[src/rtl/d7s_pkg.sv]
// Shared types and constants for the multiplexed
// seven-segment scan controller.
package d7s_pkg;

    typedef enum logic [1:0] {
        IDLE  = 2'd0,
        BLANK = 2'd1,
        ON    = 2'd2
    } state_t;

    // Segment patterns {g,f,e,d,c,b,a} for hex 0..F.
    localparam logic [6:0] HEX7 [16] = '{
        7'h3F, 7'h06, 7'h5B, 7'h4F,
        7'h66, 7'h6D, 7'h7D, 7'h07,
        7'h7F, 7'h6F, 7'h77, 7'h7C,
        7'h39, 7'h5E, 7'h79, 7'h71
    };

    function automatic int idx_w(input int n);
        return (n <= 1) ? 1 : $clog2(n);
    endfunction

endpackage

[src/rtl/d7s_scan_ctrl_hex_to_seg7.sv]
// Combinational hex nibble to seven-segment decoder.
// Active-high segments, seg[0] is segment a.
module hex_to_seg7
    import d7s_pkg::*;
(
    input  logic [3:0] nib,
    output logic [6:0] seg
);

    assign seg = HEX7[nib];

endmodule

[src/rtl/d7s_scan_ctrl.sv]
// Scan scheduler for a multiplexed seven-segment display
// with frame-aligned commit of new display values.
module d7s_scan_ctrl
    import d7s_pkg::*;
#(
    parameter int NUM_DIGITS = 3,
    parameter int SCAN_DIV   = 10000,
    parameter int BLANK_CYC  = 16,
    parameter int CNT_W      = 16,
    parameter int IW         = idx_w(NUM_DIGITS)
) (
    input  logic                    clk,
    input  logic                    rst,
    input  logic                    en,
    input  logic                    load_valid,
    input  logic [4*NUM_DIGITS-1:0] load_data,
    output logic                    load_ready,
    output logic [NUM_DIGITS-1:0]   digit_sel,
    output logic [6:0]              seg,
    output logic [IW-1:0]           digit_idx,
    output logic                    frame_done
);

    localparam logic [CNT_W-1:0] ON_LAST =
        CNT_W'(SCAN_DIV - 1);
    localparam logic [CNT_W-1:0] BLANK_LAST =
        (BLANK_CYC > 0) ? CNT_W'(BLANK_CYC - 1) : '0;

    state_t                  state;
    logic [CNT_W-1:0]        timer;
    logic [4*NUM_DIGITS-1:0] active;
    logic [4*NUM_DIGITS-1:0] shadow;
    logic                    pending;

    logic                    on_end;
    logic                    last;
    logic                    accept;
    logic                    commit;
    logic [IW-1:0]           idx_nx;
    logic [4*NUM_DIGITS-1:0] act_nx;
    logic [3:0]              nib;
    logic [NUM_DIGITS-1:0]   sel_nx;
    logic [6:0]              seg_nx;

    assign load_ready = !pending;

    // Next-slot index and display value, so seg and
    // digit_sel are loaded together on the entry edge.
    always_comb begin
        on_end = (state == ON) && (timer == ON_LAST);
        last   = (digit_idx == IW'(NUM_DIGITS - 1));
        accept = load_valid && !pending;
        commit = pending &&
                 ((state == IDLE) || (en && on_end && last));
        idx_nx = digit_idx;
        if (state == IDLE)
            idx_nx = '0;
        else if (on_end)
            idx_nx = last ? '0 : digit_idx + IW'(1);
        act_nx = commit ? shadow : active;
        nib = '0;
        for (int i = 0; i < NUM_DIGITS; i++)
            if (idx_nx == IW'(i))
                nib = act_nx[4*i +: 4];
        sel_nx = NUM_DIGITS'(1) << idx_nx;
    end

    hex_to_seg7 u_dec (
        .nib (nib),
        .seg (seg_nx)
    );

    always_ff @(posedge clk) begin
        if (rst) begin
            state      <= IDLE;
            timer      <= '0;
            digit_idx  <= '0;
            digit_sel  <= '0;
            seg        <= '0;
            frame_done <= 1'b0;
            active     <= '0;
            shadow     <= '0;
            pending    <= 1'b0;
        end else begin
            frame_done <= 1'b0;
            if (accept) begin
                shadow  <= load_data;
                pending <= 1'b1;
            end
            if (commit) begin
                active  <= act_nx;
                pending <= 1'b0;
            end
            unique case (state)
                IDLE: begin
                    digit_sel <= '0;
                    seg       <= '0;
                    digit_idx <= '0;
                    timer     <= '0;
                    if (en) begin
                        if (BLANK_CYC == 0) begin
                            state     <= ON;
                            digit_sel <= sel_nx;
                            seg       <= seg_nx;
                        end else begin
                            state <= BLANK;
                        end
                    end
                end
                BLANK: begin
                    if (!en) begin
                        state     <= IDLE;
                        digit_idx <= '0;
                        timer     <= '0;
                    end else if (timer == BLANK_LAST) begin
                        state     <= ON;
                        timer     <= '0;
                        digit_sel <= sel_nx;
                        seg       <= seg_nx;
                    end else begin
                        timer <= timer + CNT_W'(1);
                    end
                end
                ON: begin
                    if (!en) begin
                        state     <= IDLE;
                        digit_sel <= '0;
                        seg       <= '0;
                        digit_idx <= '0;
                        timer     <= '0;
                    end else if (on_end) begin
                        timer     <= '0;
                        digit_idx <= idx_nx;
                        if (last)
                            frame_done <= 1'b1;
                        if (BLANK_CYC == 0) begin
                            digit_sel <= sel_nx;
                            seg       <= seg_nx;
                        end else begin
                            state     <= BLANK;
                            digit_sel <= '0;
                            seg       <= '0;
                        end
                    end else begin
                        timer <= timer + CNT_W'(1);
                    end
                end
                default: begin
                    state     <= IDLE;
                    digit_sel <= '0;
                    seg       <= '0;
                    digit_idx <= '0;
                    timer     <= '0;
                end
            endcase
        end
    end

endmodule

[config.mk]
export PLATFORM = asap7
export DESIGN_NAME = d7s_scan_ctrl
export DESIGN_NICKNAME = d
export VERILOG_FILES = /design/src/rtl/d7s_pkg.sv /design/src/rtl/d7s_scan_ctrl_hex_to_seg7.sv /design/src/rtl/d7s_scan_ctrl.sv
export SDC_FILE = /design/constraint.sdc
export NUM_CORES = 1
export LEC_CHECK = 0
export BUFFER_PORTS_ARGS = -buffer_cell BUFx2_ASAP7_75t_R
export CAP_MARGIN = 20
export CORE_UTILIZATION = 59
export CORNER = TC
export DETAILED_ROUTE_END_ITERATION = 6
export PLACE_DENSITY = 0.87
export SLEW_MARGIN = 30
export SYNTH_ARGS = -nofsm -noshare
export SYNTH_HDL_FRONTEND = slang
export SYNTH_HIERARCHICAL = 1
export SYNTH_MINIMUM_KEEP_SIZE = 0
export SYNTH_SLANG_ARGS = --single-unit
[constraint.sdc]
# times in ps, capacitances in fF
create_clock -name clk -period 495 [get_ports clk]
set_clock_uncertainty 20 [all_clocks]
set_input_delay 0 -clock clk [delete_from_list [all_inputs] [get_ports clk]]
set_output_delay 0 -clock clk [all_outputs]
set_load 5 [all_outputs]
# After elaboration in Yosys (flattened, before gate mapping)
# Memories as Yosys holds them, arrays and structs flattened.
# Cells that the tools add are included.
totals:
  rom_bits: 112
  inputBits: 16
  regBits: 56
  n_memories: 1
  word_cells: 80
memory_table:
  columns: ["name", "words", "width", "read_ports", "rd_ports_with_merged_regs", "wr", "line", "text"]
  rows:
  - ["(name not given)", 16, 7, 1, 0, 0, "d7s_scan_ctrl_hex_to_seg7.sv:10", "assign seg = HEX7[nib];"]
classes:
  add_sub_neg: 2
  mux: 35
  shift: 1
  n_reduce_logical: 14
  eq_ne: 13
  n_lt_le_gt_ge: 1
  bitwise_logic: 4
ops:
  columns: ["cell", "n"]
  rows:
  - ["$mux 16", 4]
  - ["$mux 7", 6]
  - ["$pmux 16 s2", 1]
  - ["$mux 2", 11]
  - ["$add 16x1->16 const B", 1]
  - ["$eq 16x14->1 const B", 1]
  - ["$eq 16x4->1 const B", 1]
  - ["$pmux 7 s2", 1]
  - ["$mux 12", 1]
  - ["$mux 3", 4]
  - ["$mux 4", 3]
  - ["$ne 2x2->1 const B", 4]
  - ["$eq 2x2->1 const B", 3]
  - ["$ne 3x3->1 const B", 2]
  - ["$pmux 2 s3", 1]
  - ["$pmux 3 s2", 1]
  - ["$reduce_and 3->1", 2]
  - ["$ge 5x5->1 const B", 1]
  - ["$logic_and 1x1->1", 5]
  - ["$not 4->5", 1]
  - ["$eq 2x1->1 const B", 2]
  - ["$logic_not 2->1", 2]
  - ["$pmux 2 s2", 1]
  - ["$reduce_or 4->1", 1]
  - ["8 further kinds", 10]

# Logic depth before layout (Yosys ltp)
# Gate-level depths: netlist of run 1.
depth:
  word_depth: 17
  mapped_depth: 15
  ltp_nobuf: 12

# Modules after synthesis
# The synthesis of run 1 kept the hierarchy.
modules_own_cells:
  columns: ["module", "area_per_inst_um2", "instances", "cells_each"]
  rows:
  - ["d7s_scan_ctrl", 39.526, 1, 293]
  - ["hex_to_seg7", 3.499, 1, 34]

# Worst setup path after synthesis of run 1
# No wires, ideal clock.
synth_path:
  kind: "reg-to-reg"
  from: "register timer[0]"
  to: "register seg[3]"
  arrival_time_ps: 447.1
  path_stages_with_launch: 14
  required_ps: 469.6
  setup_ps: 5.4
  path_slack_ps: 22.5
  synth_period_minus_slack_ps: 472.5
  path_cell_list: "DFFHQNx1 OR4x1 NOR2x2 AND3x1 OAI21x1 BUFx3 AO21x1 AOI22x1 INVx3 OA211x2 OR3x1 INVx1 OAI22x1 AND2x2"
synth_via:
  elab_chain_cells: 17
  elab_cells_between_ends: 26
  classes_between: "6 x eq/ne; 11 x mux; 1 x bitwise; 7 x reduce/logical; 1 x memory"
synth_lines:
  columns: ["item", "line", "text"]
  rows:
  - ["start: declaration", "d7s_scan_ctrl.sv:30", "logic [CNT_W-1:0] timer;"]
  - ["start signal: assignment", "d7s_scan_ctrl.sv:121", "timer <= timer + CNT_W'(1);"]
  - ["start signal: assignment", "d7s_scan_ctrl.sv:145", "timer <= timer + CNT_W'(1);"]
  - ["$eq 16x14->1 *", "d7s_scan_ctrl.sv:50", "on_end = (state == ON) && (timer == ON_LAST);"]
  - ["$logic_and 1x1->1 *", "d7s_scan_ctrl.sv:50", null]
  - ["$logic_and 1x1->1 (2 in a row)", "d7s_scan_ctrl.sv:54", "((state == IDLE) || (en && on_end && last));"]
  - ["$logic_or 1x1->1", "d7s_scan_ctrl.sv:54", null]
  - ["$logic_and 1x1->1", "d7s_scan_ctrl.sv:53", "commit = pending &&"]
  - ["$mux 12", "d7s_scan_ctrl.sv:60", "act_nx = commit ? shadow : active;"]
  - ["$mux 4 (2 in a row)", "d7s_scan_ctrl.sv:63", "if (idx_nx == IW'(i))"]
  - ["$mux 4 *", "d7s_scan_ctrl.sv:63", null]
  - ["via nib[1]", "d7s_scan_ctrl.sv:41", "logic [3:0] nib;"]
  - ["$not 4->5 (not written as such) *", "d7s_scan_ctrl_hex_to_seg7.sv:10", null]
  - ["$mem_v2 16x7 *", null, null]
  - ["$mux 7 (not written as such) * (2 in a row)", "d7s_scan_ctrl_hex_to_seg7.sv:10", null]
  - ["via seg_nx[3]", "d7s_scan_ctrl.sv:43", "logic [6:0] seg_nx;"]
  - ["$mux 7 *", "d7s_scan_ctrl.sv:115", "end else if (timer == BLANK_LAST) begin"]
  - ["$mux 7 *", "d7s_scan_ctrl.sv:111", "if (!en) begin"]
  - ["$pmux 7 s2 *", "d7s_scan_ctrl.sv:94", "unique case (state)"]
  - ["end signal: assignment", "d7s_scan_ctrl.sv:104", "seg <= seg_nx;"]
  - ["end signal: assignment", "d7s_scan_ctrl.sv:119", "seg <= seg_nx;"]
  - ["end signal: assignment", "d7s_scan_ctrl.sv:138", "seg <= seg_nx;"]
  - ["end: declaration", "d7s_scan_ctrl.sv:19", "output logic [6:0] seg,"]
# The timed path passes the listed nets; every way through them passes the cells marked *. The select of a mux whose other input is x is not followed.
# A chain may end at the register's enable or synchronous reset.

# Worst setup path in the final report of run 1
layout_path:
  from: "register state[1]"
  to: "register seg[1]"
layout_via:
  elab_chain_cells: 17
  elab_cells_between_ends: 28
  classes_between: "7 x eq/ne; 11 x mux; 1 x bitwise; 8 x reduce/logical; 1 x memory"
layout_lines:
  columns: ["item", "line", "text"]
  rows:
  - ["start: declaration", "d7s_scan_ctrl.sv:29", "state_t state;"]
  - ["start signal: assignment", "d7s_scan_ctrl.sv:75", "state <= IDLE;"]
  - ["start signal: assignment", "d7s_scan_ctrl.sv:102", "state <= ON;"]
  - ["start signal: assignment", "d7s_scan_ctrl.sv:106", "state <= BLANK;"]
  - ["$eq 2x2->1", "d7s_scan_ctrl.sv:50", null]
  - ["$logic_and 1x1->1", "d7s_scan_ctrl.sv:50", null]
  - ["$logic_and 1x1->1 (2 in a row)", "d7s_scan_ctrl.sv:54", null]
  - ["$logic_or 1x1->1", "d7s_scan_ctrl.sv:54", null]
  - ["$logic_and 1x1->1", "d7s_scan_ctrl.sv:53", null]
  - ["$mux 12", "d7s_scan_ctrl.sv:60", null]
  - ["$mux 4 (2 in a row)", "d7s_scan_ctrl.sv:63", null]
  - ["$mux 4 *", "d7s_scan_ctrl.sv:63", null]
  - ["via nib[0]", "d7s_scan_ctrl.sv:41", null]
  - ["$not 4->5 (not written as such) *", "d7s_scan_ctrl_hex_to_seg7.sv:10", null]
  - ["$mem_v2 16x7 *", null, null]
  - ["$mux 7 (not written as such) * (2 in a row)", "d7s_scan_ctrl_hex_to_seg7.sv:10", null]
  - ["via seg_nx[1]", "d7s_scan_ctrl.sv:43", null]
  - ["$mux 7 *", "d7s_scan_ctrl.sv:115", null]
  - ["$mux 7 *", "d7s_scan_ctrl.sv:111", null]
  - ["$pmux 7 s2 *", "d7s_scan_ctrl.sv:94", null]
# Marks and branches as above.

==> report_table.html, run 1 <==
<table>
<tr><th>Metric</th><th>Value</th></tr>
<tr><th colspan="2">Run status</th></tr>
<tr><td>Run status</td><td>complete, no violations</td></tr>
<tr><th colspan="2">Clocking</th></tr>
<tr><td>CTS Buffer Depth</td><td>2</td></tr>
<tr><td>CTS tree</td><td>built</td></tr>
<tr><td>Number of levels in the clock H-tree</td><td>2</td></tr>
<tr><td>Count of clock tree sinks</td><td>56</td></tr>
<tr><td>Clock root buffer</td><td>BUFx2_ASAP7_75t_R</td></tr>
<tr><td>Clock transition time at the flip-flop clock pins of the worst setup and hold paths</td><td>roughly 56 ps</td></tr>
<tr><td>Total CTS buffers</td><td>5</td></tr>
<tr><td>Clock latency on the worst-skew pair</td><td>around 63 ps</td></tr>
<tr><th colspan="2">Power</th></tr>
<tr><td>Lkg Pwr</td><td>roughly 50 nW</td></tr>
<tr><td>Switching component of the power</td><td>between 0.00007 and 0.00008 W</td></tr>
<tr><td>Pwr/cell area</td><td>between 4000 and 5000 mW/mm^2</td></tr>
<tr><td>Cell Int Power</td><td>about 0.00018 W</td></tr>
<tr><td>Seq pwr share</td><td>between 50 and 60%</td></tr>
<tr><td>Peak supply drop</td><td>approximately 1.7 mV</td></tr>
<tr><td>Total power consumption of the routed design</td><td>approximately 0.00026 W</td></tr>
<tr><td>Fraction of power consumed by the clock network</td><td>23.6%</td></tr>
<tr><td>Power share of the combinational group</td><td>21.6%</td></tr>
<tr><td>Proportion of total power due to net switching</td><td>approximately 29%</td></tr>
<tr><th colspan="2">Place</th></tr>
<tr><td>Final RePlAce weighted congestion</td><td>about 0.58</td></tr>
<tr><td>Post-detail-place hpwl</td><td>552 um</td></tr>
<tr><td>Number of port buffers</td><td>29</td></tr>
<tr><td>DP Area</td><td>roughly 47 um^2</td></tr>
<tr><td>Worst setup slack after placement</td><td>21.1 ps</td></tr>
<tr><th colspan="2">Layout</th></tr>
<tr><td>Ratio of cells with drive above 1 in the final layout</td><td>between 40% and 50%</td></tr>
<tr><td>Number of fill cells in the layout</td><td>296</td></tr>
<tr><td>Finished Core Util</td><td>74.4%</td></tr>
<tr><td>Most used cells in the layout excluding fill and tap cells</td><td>BUFx2_ASAP7_75t_R (90), DFFHQNx1_ASAP7_75t_R (56), NAND2x1_ASAP7_75t_R (33), OA211x2_ASAP7_75t_R (29), BUFx3_ASAP7_75t_R (29)</td></tr>
<tr><td>Antenna diodes</td><td>0</td></tr>
<tr><td>Leading cell type in the layout, fill and taps excluded</td><td>BUFx2_ASAP7_75t_R</td></tr>
<tr><td>Final nets</td><td>around 450</td></tr>
<tr><td>Final non-filler cell area</td><td>about 53 um^2</td></tr>
<tr><td>Area Overhead vs Synth</td><td>22.7%</td></tr>
<tr><th colspan="2">Floorplan</th></tr>
<tr><td>Number of top-level pins</td><td>30</td></tr>
<tr><td>Floorplan die height</td><td>about 11 um</td></tr>
<tr><td>Starting density of the core</td><td>60.6%</td></tr>
<tr><td>Area of the placeable core</td><td>around 71 um^2</td></tr>
<tr><td>Row Count</td><td>31</td></tr>
<tr><td>Area of the die</td><td>between 100 and 150 um^2</td></tr>
<tr><td>Die Width</td><td>~11 um</td></tr>
<tr><th colspan="2">Timing</th></tr>
<tr><td>Tightest Pin Transition</td><td>around 210 ps</td></tr>
<tr><td>Setup TNS</td><td>0 ps</td></tr>
<tr><td>Achievable Freq</td><td>2.08 GHz</td></tr>
<tr><td>Setup repair after global routing missed its margin</td><td>no</td></tr>
<tr><td>Period minus WS final</td><td>between 400 and 500 ps</td></tr>
<tr><td>Slew HR</td><td>between 30% and 40%</td></tr>
<tr><td>Setup ws final</td><td>roughly 14 ps</td></tr>
<tr><td>Final Hold Vio Count</td><td>0</td></tr>
<tr><td>Share of the cycle needed by the critical path after routing</td><td>between 90 and 100%</td></tr>
<tr><td>Final number of setup-violating endpoints</td><td>0</td></tr>
<tr><td>Final count of pins violating max slew</td><td>0</td></tr>
<tr><th colspan="2">Worst setup path</th></tr>
<tr><td>Endpoint kind of the worst setup timing path</td><td>flop</td></tr>
<tr><td>Worst endpoint data arrival time</td><td>roughly 530 ps</td></tr>
<tr><td>Required time at the endpoint of the critical path</td><td>about 540 ps</td></tr>
<tr><td>Critical Setup Path Class</td><td>reg2reg</td></tr>
<tr><td>Reg2Reg Depth</td><td>13</td></tr>
<tr><td>Worst-path maximum fanout</td><td>8</td></tr>
<tr><td>Internal reg-to-reg setup slack</td><td>approximately 14 ps</td></tr>
<tr><td>Startpoint Class</td><td>flop</td></tr>
<tr><th colspan="2">Drt</th></tr>
<tr><td>Average wire per cell in the routed design</td><td>~1.9 um</td></tr>
<tr><td>DRC violations left</td><td>0</td></tr>
<tr><td>Per-cell via count in the routed design</td><td>roughly 7.2</td></tr>
<tr><td>Total Wirelength</td><td>941 um</td></tr>
<tr><td>Initial DRC count</td><td>about 120</td></tr>
<tr><td>First drt pass iteration count</td><td>4</td></tr>
<tr><td>Routed vias</td><td>around 3.5k</td></tr>
<tr><td>Antenna violation net count after detailed routing</td><td>0</td></tr>
<tr><th colspan="2">GRT</th></tr>
<tr><td>First-pass GRT wire length</td><td>~1500 um</td></tr>
<tr><td>Largest net degree at the start of global routing</td><td>29</td></tr>
<tr><td>Remaining global-route overflow</td><td>0</td></tr>
<tr><td>Vias in the first global route</td><td>3164</td></tr>
<tr><td>GRT Resource Usage Total</td><td>around a tenth</td></tr>
<tr><th colspan="2">Logic synthesis</th></tr>
<tr><td>Synth Register Bits</td><td>56</td></tr>
<tr><td>Synthesized area per cell</td><td>0.132 um^2</td></tr>
<tr><td>Share of flip-flops with an asynchronous set or reset after synthesis</td><td>0%</td></tr>
<tr><td>Synth unique cells</td><td>35</td></tr>
<tr><td>Post-synthesis net count</td><td>between 300 and 400</td></tr>
<tr><td>Post-Synthesis Cell Area</td><td>43.0 um^2</td></tr>
<tr><td>Yosys synthesis warning count</td><td>33</td></tr>
<tr><td>Post-synthesis instance total</td><td>about 330</td></tr>
<tr><td>Proportion of synthesized chip area in sequential cells</td><td>a little under two fifths</td></tr>
<tr><td>Top FF cell, synth</td><td>DFFHQNx1_ASAP7_75t_R</td></tr>
<tr><th colspan="2">Worst hold path</th></tr>
<tr><td>Number of cells on the worst hold path</td><td>6</td></tr>
<tr><td>Hold Crit Class</td><td>in2reg</td></tr>
<tr><th colspan="2">Job</th></tr>
<tr><td>Max Cap Viol</td><td>0</td></tr>
</table>
## kinds of logic (layout without fill, tap and decap cells)
family                     Yosys count  after routing  share of synthesized area, %
DFF                                 56             56                          38.0
xor gates and xnor gates             4              4                          1.49
and+or+nand+nor                    131            131                          28.0
buffers and inverters               50            155                          7.08
adders and majority gates            1              1                         0.305
AOI/OAI and AO/OA                   85             85                          25.2
## flip-flops by register name, indices dropped and copies added (netlist names)
signal      flops
shadow         12
frame_done      1
timer          16
state           2
seg             7
digit_idx       2
digit_sel       3
pending         1
active         12
## power by group through the flow
stage	clock network, W	registers (W)	logic [W]
final	0.0000613	0.000142	0.0000560
after global routing	0.0000639	0.000143	0.0000582
after CTS	0.0000610	0.000142	0.0000526
after detailed placement	0	0.000148	0.0000445
after global placement	0	0.000148	0.0000440
after floorplan	0	0.000148	0.0000406
## per-layer routing
layer | vias to the layer above | global-route usage, % | routed length (um) | share of wire [%]
M2 | 1893 | 23.4 | 341 | 36
M3 | 242 | 22.4 | 494 | 52
M7 | - | 0 | 0 | 0
M4 | 21 | 2.59 | 92 | 9.8
M5 | 2 | 1.33 | 11 | 1.2
M1 | 1381 | - | - | -
M6 | 0 | 0 | 0 | 0
## per-stage QoR
stage	hold WS, ps	instances
final	7.48	494
after global routing	6.03	494
after CTS	7.49	488
after detailed placement	16.0	424
after global placement	15.7	424
after floorplan	-3.66	327
## layout make-up
type / instances / area [um^2] / area share [%]
clock buffer: 6 / 0.481 / 0.911
multi-input combinational: 221 / 23.6 / 44.8
inverter: 32 / 1.49 / 2.82
clock inverter: 2 / 0.175 / 0.331
tap: 62 / 1.81 / 3.42
sequential: 56 / 16.3 / 30.9
timing repair buffer: 115 / 8.88 / 16.8
## worst max-delay path, stage by stage (launching register included)
cell	delay [ps]
DFFHQNx1_ASAP7_75t_R	67
BUFx3_ASAP7_75t_R	31
AND2x2_ASAP7_75t_R	35
OR3x1_ASAP7_75t_R	33
OR4x1_ASAP7_75t_R	38
OA21x2_ASAP7_75t_R	28
AOI211x1_ASAP7_75t_R	19
AO221x1_ASAP7_75t_R	45
INVx1_ASAP7_75t_R	35
OR4x1_ASAP7_75t_R	43
OA211x2_ASAP7_75t_R	38
INVx1_ASAP7_75t_R	11
OAI22x1_ASAP7_75t_R	12
AND2x2_ASAP7_75t_R	26
## path summary, 6_finish.rpt
check                    start        end
setup / recovery      state[1]     seg[1]
hold / removal    load_data[5]  shadow[5]
hold reg to reg      active[7]  active[7]
setup reg to reg      state[1]     seg[1]
## timing repair
item,4_1_cts,5_1_grt
gates resized for setup,0,0
hold buffers,56,0
endpoints found under the hold margin,27,0
setup buffers,0,6
setup endpoints to repair,0,4
## cells in the mapped netlist (3+ instances only)
master	count	area (um^2)
AOI21x1_ASAP7_75t_R	10	1.17
OA211x2_ASAP7_75t_R	29	3.38
XOR2x2_ASAP7_75t_R	4	0.642
AND2x2_ASAP7_75t_R	24	2.10
BUFx6f_ASAP7_75t_R	3	0.437
OR3x1_ASAP7_75t_R	21	1.84
AND3x1_ASAP7_75t_R	20	1.75
INVx1_ASAP7_75t_R	28	1.22
OA21x2_ASAP7_75t_R	8	0.816
AND5x1_ASAP7_75t_R	4	0.467
BUFx2_ASAP7_75t_R	13	0.948
AND4x1_ASAP7_75t_R	6	0.612
OR2x2_ASAP7_75t_R	4	0.350
AOI211x1_ASAP7_75t_R	6	1.05
NAND2x1_ASAP7_75t_R	33	2.89
DFFHQNx1_ASAP7_75t_R	56	16.3
AO221x1_ASAP7_75t_R	3	0.437
AO21x1_ASAP7_75t_R	7	0.612
OAI21x1_ASAP7_75t_R	3	0.350
OR5x1_ASAP7_75t_R	4	0.467
OAI22x1_ASAP7_75t_R	10	1.46
OR4x1_ASAP7_75t_R	9	0.919
NOR2x1_ASAP7_75t_R	4	0.350
Power figures use the tool's default switching activity.
==> inputs of run 2 (changes only) <==
PLACE_DENSITY = 0.8   (was 0.87)
==> run 2 against run 1 <==
Effect of this change:
- non-clock buffer count decreased by 6
- via count decreased by 5.2%
- sequential share of layout area increased by 0.35 points
- count of clock-buffer cells in the layout decreased by 1
- sequential cell count unchanged
- worst hold slack got worse by 0.81 ps
- sequential power about the same
==> report_table.html, run 2 (same netlist as run 1, synthesis figures left out) <==
<table>
<tr><th>Metric</th><th>Value</th></tr>
<tr><th colspan="2">Run status</th></tr>
<tr><td>Run status</td><td>complete, no violations</td></tr>
<tr><th colspan="2">Timing</th></tr>
<tr><td>Final number of setup-violating endpoints</td><td>0 (unchanged)</td></tr>
<tr><td>Tightest Pin Transition</td><td>213 ps (-0.119 ps)</td></tr>
<tr><td>Final Hold Vio Count</td><td>0 (unchanged)</td></tr>
<tr><td>Achievable Freq</td><td>2.07 GHz (-0.15%)</td></tr>
<tr><td>Slew HR</td><td>33.5% (+0.037 points)</td></tr>
<tr><td>Worst hold slack</td><td>6.66 ps (-0.813 ps)</td></tr>
<tr><td>Share of the cycle needed by the critical path after routing</td><td>97.4% (+0.15 points)</td></tr>
<tr><td>Setup repair after global routing missed its margin</td><td>yes</td></tr>
<tr><td>Final count of pins violating max slew</td><td>0 (unchanged)</td></tr>
<tr><td>Period minus WS final</td><td>482 ps (+0.736 ps)</td></tr>
<tr><th colspan="2">Floorplan</th></tr>
<tr><td>Number of top-level pins</td><td>30 (unchanged)</td></tr>
<tr><td>Area of the placeable core</td><td>71.0 um^2 (unchanged)</td></tr>
<tr><td>Floorplan die height</td><td>10.5 um (unchanged)</td></tr>
<tr><td>Starting density of the core</td><td>60.6% (unchanged)</td></tr>
<tr><td>Row Count</td><td>31 (unchanged)</td></tr>
<tr><td>Die Width</td><td>10.5 um (unchanged)</td></tr>
<tr><td>Area of the die</td><td>111 um^2 (unchanged)</td></tr>
<tr><th colspan="2">Drt</th></tr>
<tr><td>Routed M2 length</td><td>305 um (-11%)</td></tr>
<tr><td>Routed vias</td><td>3356 (-5.2%)</td></tr>
<tr><td>DRC violations left</td><td>0 (unchanged)</td></tr>
<tr><td>Initial DRC count</td><td>122 (+5.2%)</td></tr>
<tr><td>Antenna violation net count after detailed routing</td><td>0 (unchanged)</td></tr>
<tr><td>First drt pass iteration count</td><td>4 (unchanged)</td></tr>
<tr><td>Per-cell via count in the routed design</td><td>6.88 (-4.0%)</td></tr>
<tr><td>Total Wirelength</td><td>799 um (-15%)</td></tr>
<tr><td>Average wire per cell in the routed design</td><td>1.64 um (-14%)</td></tr>
<tr><td>Routed M4 length</td><td>58 um (-37%)</td></tr>
<tr><td>M3 WL</td><td>411 um (-17%)</td></tr>
<tr><th colspan="2">Layout</th></tr>
<tr><td>Area Overhead vs Synth</td><td>21.3%</td></tr>
<tr><td>Number of flip-flops in the largest register</td><td>16 (unchanged)</td></tr>
<tr><td>Final nets</td><td>441 (-1.3%)</td></tr>
<tr><td>Register with the most flip-flops</td><td>timer</td></tr>
<tr><td>Antenna diodes</td><td>0 (unchanged)</td></tr>
<tr><td>Finished Core Util</td><td>73.6% (-0.84 points)</td></tr>
<tr><td>Ratio of cells with drive above 1 in the final layout</td><td>46.7% (-0.51 points)</td></tr>
<tr><td>Largest regs</td><td>timer: 16 flops, active: 12 flops, shadow: 12 flops</td></tr>
<tr><td>Most used cells in the layout excluding fill and tap cells</td><td>BUFx2_ASAP7_75t_R (91), DFFHQNx1_ASAP7_75t_R (56), NAND2x1_ASAP7_75t_R (33), OA211x2_ASAP7_75t_R (29), INVx1_ASAP7_75t_R (28)</td></tr>
<tr><td>Leading cell type in the layout, fill and taps excluded</td><td>BUFx2_ASAP7_75t_R</td></tr>
<tr><th colspan="2">Worst setup path</th></tr>
<tr><td>Endpoint kind of the worst setup timing path</td><td>flop</td></tr>
<tr><td>Reg2Reg Depth</td><td>13 (unchanged)</td></tr>
<tr><td>Slowest-stage cell, CP</td><td>DFFHQNx1_ASAP7_75t_R</td></tr>
<tr><td>Critical Setup Path Class</td><td>reg2reg</td></tr>
<tr><td>Required time at the endpoint of the critical path</td><td>539 ps (about the same)</td></tr>
<tr><td>Critical path's largest stage delay</td><td>67 ps (about the same)</td></tr>
<tr><td>Worst endpoint data arrival time</td><td>527 ps (about the same)</td></tr>
<tr><td>Top cell by count, worst path</td><td>INVx1_ASAP7_75t_R</td></tr>
<tr><td>Worst-path maximum fanout</td><td>6 (-2)</td></tr>
<tr><td>Ordered list of cells on the worst path</td><td>OR4x1, BUFx3, OR2x2, OR5x1, AO21x1, OA21x2, AOI22x1, INVx1, OR3x1, OA211x2, INVx1, OAI22x1, AND2x2</td></tr>
<tr><td>Startpoint Class</td><td>flop</td></tr>
<tr><th colspan="2">Clocking</th></tr>
<tr><td>Clock transition time at the flip-flop clock pins of the worst setup and hold paths</td><td>56 ps (about the same)</td></tr>
<tr><td>CTS tree</td><td>built</td></tr>
<tr><td>Count of clock tree sinks</td><td>56 (unchanged)</td></tr>
<tr><td>Clock root buffer</td><td>BUFx2_ASAP7_75t_R</td></tr>
<tr><td>Total CTS buffers</td><td>5 (unchanged)</td></tr>
<tr><td>Clock latency on the worst-skew pair</td><td>62 ps (-2 ps)</td></tr>
<tr><td>CTS Buffer Depth</td><td>2 (unchanged)</td></tr>
<tr><td>Number of levels in the clock H-tree</td><td>2 (unchanged)</td></tr>
<tr><th colspan="2">Power</th></tr>
<tr><td>Proportion of total power due to net switching</td><td>29.3% (+0.14 points)</td></tr>
<tr><td>Seq pwr share</td><td>55.5% (+0.7 points)</td></tr>
<tr><td>Lkg Pwr</td><td>48.7 nW (-2.4%)</td></tr>
<tr><td>Peak supply drop</td><td>1.53 mV (-9.3%)</td></tr>
<tr><td>Cell Int Power</td><td>0.000181 W (-1.7%)</td></tr>
<tr><td>Fraction of power consumed by the clock network</td><td>23.4% (-0.2 points)</td></tr>
<tr><td>Total power consumption of the routed design</td><td>0.000256 W (-1.5%)</td></tr>
<tr><td>Switching component of the power</td><td>0.0000749 W (-1.1%)</td></tr>
<tr><td>Pwr/cell area</td><td>4900 mW/mm^2 (-0.40%)</td></tr>
<tr><td>Power share of the combinational group</td><td>21.1% (-0.5 points)</td></tr>
<tr><th colspan="2">Place</th></tr>
<tr><td>Final RePlAce weighted congestion</td><td>0.556 (-3.6%)</td></tr>
<tr><td>Number of port buffers</td><td>29 (unchanged)</td></tr>
<tr><td>Post-detail-place hpwl</td><td>539 um (-2.4%)</td></tr>
<tr><th colspan="2">Job</th></tr>
<tr><td>Max Cap Viol</td><td>0 (unchanged)</td></tr>
<tr><th colspan="2">Worst hold path</th></tr>
<tr><td>Number of cells on the worst hold path</td><td>6 (unchanged)</td></tr>
<tr><td>Hold Crit Class</td><td>in2reg</td></tr>
<tr><th colspan="2">GRT</th></tr>
<tr><td>First-pass GRT wire length</td><td>1320 um (-13%)</td></tr>
<tr><td>GRT Resource Usage Total</td><td>8.92% (-1.4 points)</td></tr>
<tr><td>Vias in the first global route</td><td>3082 (-2.6%)</td></tr>
<tr><td>Largest net degree at the start of global routing</td><td>29 (unchanged)</td></tr>
<tr><td>Remaining global-route overflow</td><td>0 (unchanged)</td></tr>
</table>
## run 2: changes by cell type in the layout (fill, tap and decap cells not counted), sizes merged
| cell | previous run | this run |
|---|---|---|
| BUF | 121 | 114 |
| INV | 34 | 35 |
## run 2: final timing paths
path,from,endpoint,slack (ps)
hold reg to reg,active[0],active[0],41
hold / removal,load_data[7],shadow[7],7
setup reg to reg,timer[3],seg[1],13
setup / recovery,timer[3],seg[1],13
## run 2: cell type report
| type | instances | area, um^2 |
|---|---|---|
| well taps | 62 | 1.81 |
| fillers | 371 | 18.7 |
| flip-flops and latches | 56 | 16.3 |
| multi-input cells | 221 | 23.7 |
| repair buffers | 109 | 8.28 |
| clock inverters | 3 | 0.277 |
| inverters | 32 | 1.49 |
| clock buffers | 5 | 0.365 |
## run 2: power by group through the flow
stage	logic, W	registers, W	clock network [W]
floorplan	0.0000406	0.000148	0
global placement	0.0000440	0.000148	0
detailed placement	0.0000445	0.000148	0
CTS	0.0000528	0.000142	0.0000597
global route	0.0000564	0.000142	0.0000630
finish	0.0000539	0.000142	0.0000598
## run 2: per-layer routing
metal  up-vias  global-route usage, %  part of all wire [%]
M6           0                      0                     0
M7           -                      0                     0
M5           0                   2.13                   2.9
M1        1369                      -                     -
M4          27                   1.97                   7.3
M2        1781                   20.6                    38
M3         179                   18.4                    51
## run 2: worst max-delay path, delay by kind of cell (launching register included)
kind / cells / cell delay (ps)
and+or+nand+nor: 5 / 195
AOI/OAI and AO/OA: 5 / 132
buffers and inverters: 3 / 69
DFF: 1 / 67
## run 2: metrics by stage
| step | setup WS [ps] | instances | area (um^2) | setup TNS (ps) |
|---|---|---|---|---|
| floorplan | 22.5 | 327 | 43.0 | 0 |
| CTS | 11.8 | 486 | 52.0 | 0 |
| global route | -0.630 | 488 | 52.2 | -0.630 |
| finish | 12.8 | 488 | 52.2 | 0 |
| global placement | 20.0 | 421 | 47.2 | 0 |
| detailed placement | 15.9 | 421 | 47.2 | 0 |
## run 2: timing repair
action,in CTS,in global routing
gates resized for setup,0,1
hold endpoints to repair,27,0
setup endpoints to repair,0,5
hold buffers,57,0
setup buffers,0,2
==> inputs of run 3 (changes only) <==
clock period = 500 ps   (was 495 ps; I/O delays follow)
==> run 3 against run 2 <==
Effect of this change:
- register-to-register slack about the same
- worst hold slack got worse by 4.0 ps
- count of clock-buffer cells in the layout increased by 3
- largest power group unchanged
- largest cell class unchanged
==> report_table.html, run 3 (same netlist as run 1, synthesis figures left out) <==
<table>
<tr><th>Metric</th><th>Value</th></tr>
<tr><th colspan="2">Run status</th></tr>
<tr><td>Run status</td><td>complete, no violations</td></tr>
<tr><th colspan="2">Clocking</th></tr>
<tr><td>Clock latency on the worst-skew pair</td><td>63 ps (about the same)</td></tr>
<tr><td>Clock root buffer</td><td>BUFx2_ASAP7_75t_R</td></tr>
<tr><td>CTS Buffer Depth</td><td>2 (unchanged)</td></tr>
<tr><td>Clock transition time at the flip-flop clock pins of the worst setup and hold paths</td><td>51 ps (-6 ps)</td></tr>
<tr><td>Number of levels in the clock H-tree</td><td>2 (unchanged)</td></tr>
<tr><td>Total CTS buffers</td><td>5 (unchanged)</td></tr>
<tr><td>Count of clock tree sinks</td><td>56 (unchanged)</td></tr>
<tr><td>CTS tree</td><td>built</td></tr>
<tr><th colspan="2">Timing</th></tr>
<tr><td>Final count of pins violating max slew</td><td>0 (unchanged)</td></tr>
<tr><td>Slew HR</td><td>47.3% (+14 points)</td></tr>
<tr><td>Achievable Freq</td><td>2.05 GHz (-1.2%)</td></tr>
<tr><td>Setup repair after global routing missed its margin</td><td>no</td></tr>
<tr><td>Tightest Pin Transition</td><td>169 ps (-44.2 ps)</td></tr>
<tr><td>Period minus WS final</td><td>488 ps (+5.85 ps)</td></tr>
<tr><td>Final Hold Vio Count</td><td>0 (unchanged)</td></tr>
<tr><td>Final number of setup-violating endpoints</td><td>0 (unchanged)</td></tr>
<tr><td>Share of the cycle needed by the critical path after routing</td><td>97.6% (+0.20 points)</td></tr>
<tr><th colspan="2">GRT</th></tr>
<tr><td>Remaining global-route overflow</td><td>0 (unchanged)</td></tr>
<tr><td>GRT Resource Usage Total</td><td>9.20% (+0.28 points)</td></tr>
<tr><td>First-pass GRT wire length</td><td>1370 um (+3.7%)</td></tr>
<tr><td>Largest net degree at the start of global routing</td><td>29 (unchanged)</td></tr>
<tr><td>Vias in the first global route</td><td>3220 (+4.5%)</td></tr>
<tr><th colspan="2">Layout</th></tr>
<tr><td>Most used cells in the layout excluding fill and tap cells</td><td>BUFx2_ASAP7_75t_R (92), DFFHQNx1_ASAP7_75t_R (56), NAND2x1_ASAP7_75t_R (33), OA211x2_ASAP7_75t_R (29), INVx1_ASAP7_75t_R (28)</td></tr>
<tr><td>Number of flip-flops in the largest register</td><td>16 (unchanged)</td></tr>
<tr><td>Antenna diodes</td><td>0 (unchanged)</td></tr>
<tr><td>Final nets</td><td>444 (+0.68%)</td></tr>
<tr><td>Largest regs</td><td>timer: 16 flops, active: 12 flops, shadow: 12 flops</td></tr>
<tr><td>Register with the most flip-flops</td><td>timer</td></tr>
<tr><td>Leading cell type in the layout, fill and taps excluded</td><td>BUFx2_ASAP7_75t_R</td></tr>
<tr><td>Ratio of cells with drive above 1 in the final layout</td><td>47.1% (+0.37 points)</td></tr>
<tr><td>Finished Core Util</td><td>75.1% (+1.5 points)</td></tr>
<tr><td>Area Overhead vs Synth</td><td>23.9%</td></tr>
<tr><td>Number of fill cells in the layout</td><td>332 (-11%)</td></tr>
<tr><th colspan="2">Floorplan</th></tr>
<tr><td>Starting density of the core</td><td>60.6% (unchanged)</td></tr>
<tr><td>Row Count</td><td>31 (unchanged)</td></tr>
<tr><td>Floorplan die height</td><td>10.5 um (unchanged)</td></tr>
<tr><td>Die Width</td><td>10.5 um (unchanged)</td></tr>
<tr><td>Number of top-level pins</td><td>30 (unchanged)</td></tr>
<tr><td>Area of the die</td><td>111 um^2 (unchanged)</td></tr>
<tr><td>Area of the placeable core</td><td>71.0 um^2 (unchanged)</td></tr>
<tr><th colspan="2">Power</th></tr>
<tr><td>Peak supply drop</td><td>2.10 mV (+37%)</td></tr>
<tr><td>Pwr/cell area</td><td>5480 mW/mm^2 (+12%)</td></tr>
<tr><td>Lkg Pwr</td><td>50.4 nW (+3.4%)</td></tr>
<tr><td>Total power consumption of the routed design</td><td>0.000292 W (+14%)</td></tr>
<tr><th colspan="2">Place</th></tr>
<tr><td>Post-detail-place hpwl</td><td>543 um (+0.82%)</td></tr>
<tr><td>Number of port buffers</td><td>29 (unchanged)</td></tr>
<tr><td>Final RePlAce weighted congestion</td><td>0.554 (-0.34%)</td></tr>
<tr><th colspan="2">Worst setup path</th></tr>
<tr><td>Critical Setup Path Class</td><td>reg2reg</td></tr>
<tr><td>Slowest-stage cell, CP</td><td>DFFHQNx1_ASAP7_75t_R</td></tr>
<tr><td>Required time at the endpoint of the critical path</td><td>529 ps (-11 ps)</td></tr>
<tr><td>Endpoint kind of the worst setup timing path</td><td>flop</td></tr>
<tr><td>Critical path's largest stage delay</td><td>68 ps (about the same)</td></tr>
<tr><td>Startpoint Class</td><td>flop</td></tr>
<tr><td>Worst-path maximum fanout</td><td>10 (+4)</td></tr>
<tr><td>Worst endpoint data arrival time</td><td>517 ps (-10 ps)</td></tr>
<tr><td>Ordered list of cells on the worst path</td><td>OR4x1, BUFx3, OR2x2, OR5x1, AO21x1, OA21x2, AOI22x1, INVx3, OA211x2, AOI21x1, INVx1, OAI22x1, AND2x2</td></tr>
<tr><th colspan="2">Job</th></tr>
<tr><td>Max Cap Viol</td><td>0 (unchanged)</td></tr>
<tr><th colspan="2">Worst hold path</th></tr>
<tr><td>Hold Crit Class</td><td>in2reg</td></tr>
<tr><th colspan="2">Drt</th></tr>
<tr><td>First drt pass iteration count</td><td>4 (unchanged)</td></tr>
<tr><td>Total Wirelength</td><td>842 um (+5.4%)</td></tr>
<tr><td>Routed vias</td><td>3436 (+2.4%)</td></tr>
<tr><td>DRC violations left</td><td>0 (unchanged)</td></tr>
<tr><td>Initial DRC count</td><td>68 (-44%)</td></tr>
<tr><td>Antenna violation net count after detailed routing</td><td>0 (unchanged)</td></tr>
<tr><td>Average wire per cell in the routed design</td><td>1.71 um (+4.7%)</td></tr>
<tr><td>Per-cell via count in the routed design</td><td>7.00 (+1.8%)</td></tr>
</table>
run 3: power breakdown:
| part | switching (W) | internal, W | total (W) |
|---|---|---|---|
| logic | 0.0000265 | 0.0000283 | 0.0000548 |
| registers | 0.00000330 | 0.000137 | 0.000141 |
| clock network | 0.0000430 | 0.0000534 | 0.0000964 |
| total | 0.0000727 | 0.000219 | 0.000292 |
run 3: through the flow:
stage	cells	setup slack [ps]	hold slack, ps	setup TNS (ps)	cell area, um^2
floorplan	327	27.5	-3.66	0	43.0
global route	491	1.64	2.74	0	53.3
CTS	487	16.7	7.81	0	52.8
detailed placement	420	-1.76	15.9	-1.76	47.1
finish	491	12.0	2.69	0	53.3
global placement	420	6.77	15.7	0	47.1
run 3: area by class of cell:
type | instances | area [um^2] | area share (%)
timing repair buffer | 112 | 8.65 | 16.2
multi-input combinational | 221 | 23.7 | 44.4
sequential | 56 | 16.3 | 30.6
clock buffer | 8 | 1.36 | 2.54
tap | 62 | 1.81 | 3.39
inverter | 32 | 1.49 | 2.79
run 3: routing by layer:
metal / track usage [%] / wire [um] / vias to the layer above / part of all wire, %
M2: 19.6 / 298 / 1834 / 35
M3: 20.5 / 457 / 197 / 54
M7: 0 / 0 / - / 0
M1: - / - / 1375 / -
M6: 0 / 0 / 0 / 0
M5: 1.67 / 21 / 0 / 2.5
M4: 2.30 / 63 / 30 / 7.5
run 3: final timing paths:
path,start,end,slack [ps],cells past startpoint
setup / recovery,timer[3],seg[4],12,13
hold reg to reg,active[4],active[4],41,1
setup reg to reg,timer[3],seg[4],12,13
hold / removal,load_valid,pending,3,6
run 3: timing repair:
item / 4_1_cts / 5_1_grt
gates cloned: 0 / 0
resized for setup: 0 / 1
setup buffers: 3 / 0
hold buffers: 56 / 2
hold endpoints to repair: 27 / 3
setup endpoints to repair: 4 / 3
pin swaps: 1 / 0
run 3: critical path, delay by kind of cell, from the launching register on:
family / cells / cell delay [ps]
buffers and inverters: 3 / 66
AND/OR/NAND/NOR: 4 / 163
flip-flops: 1 / 68
AO/OA/AOI/OAI: 6 / 157
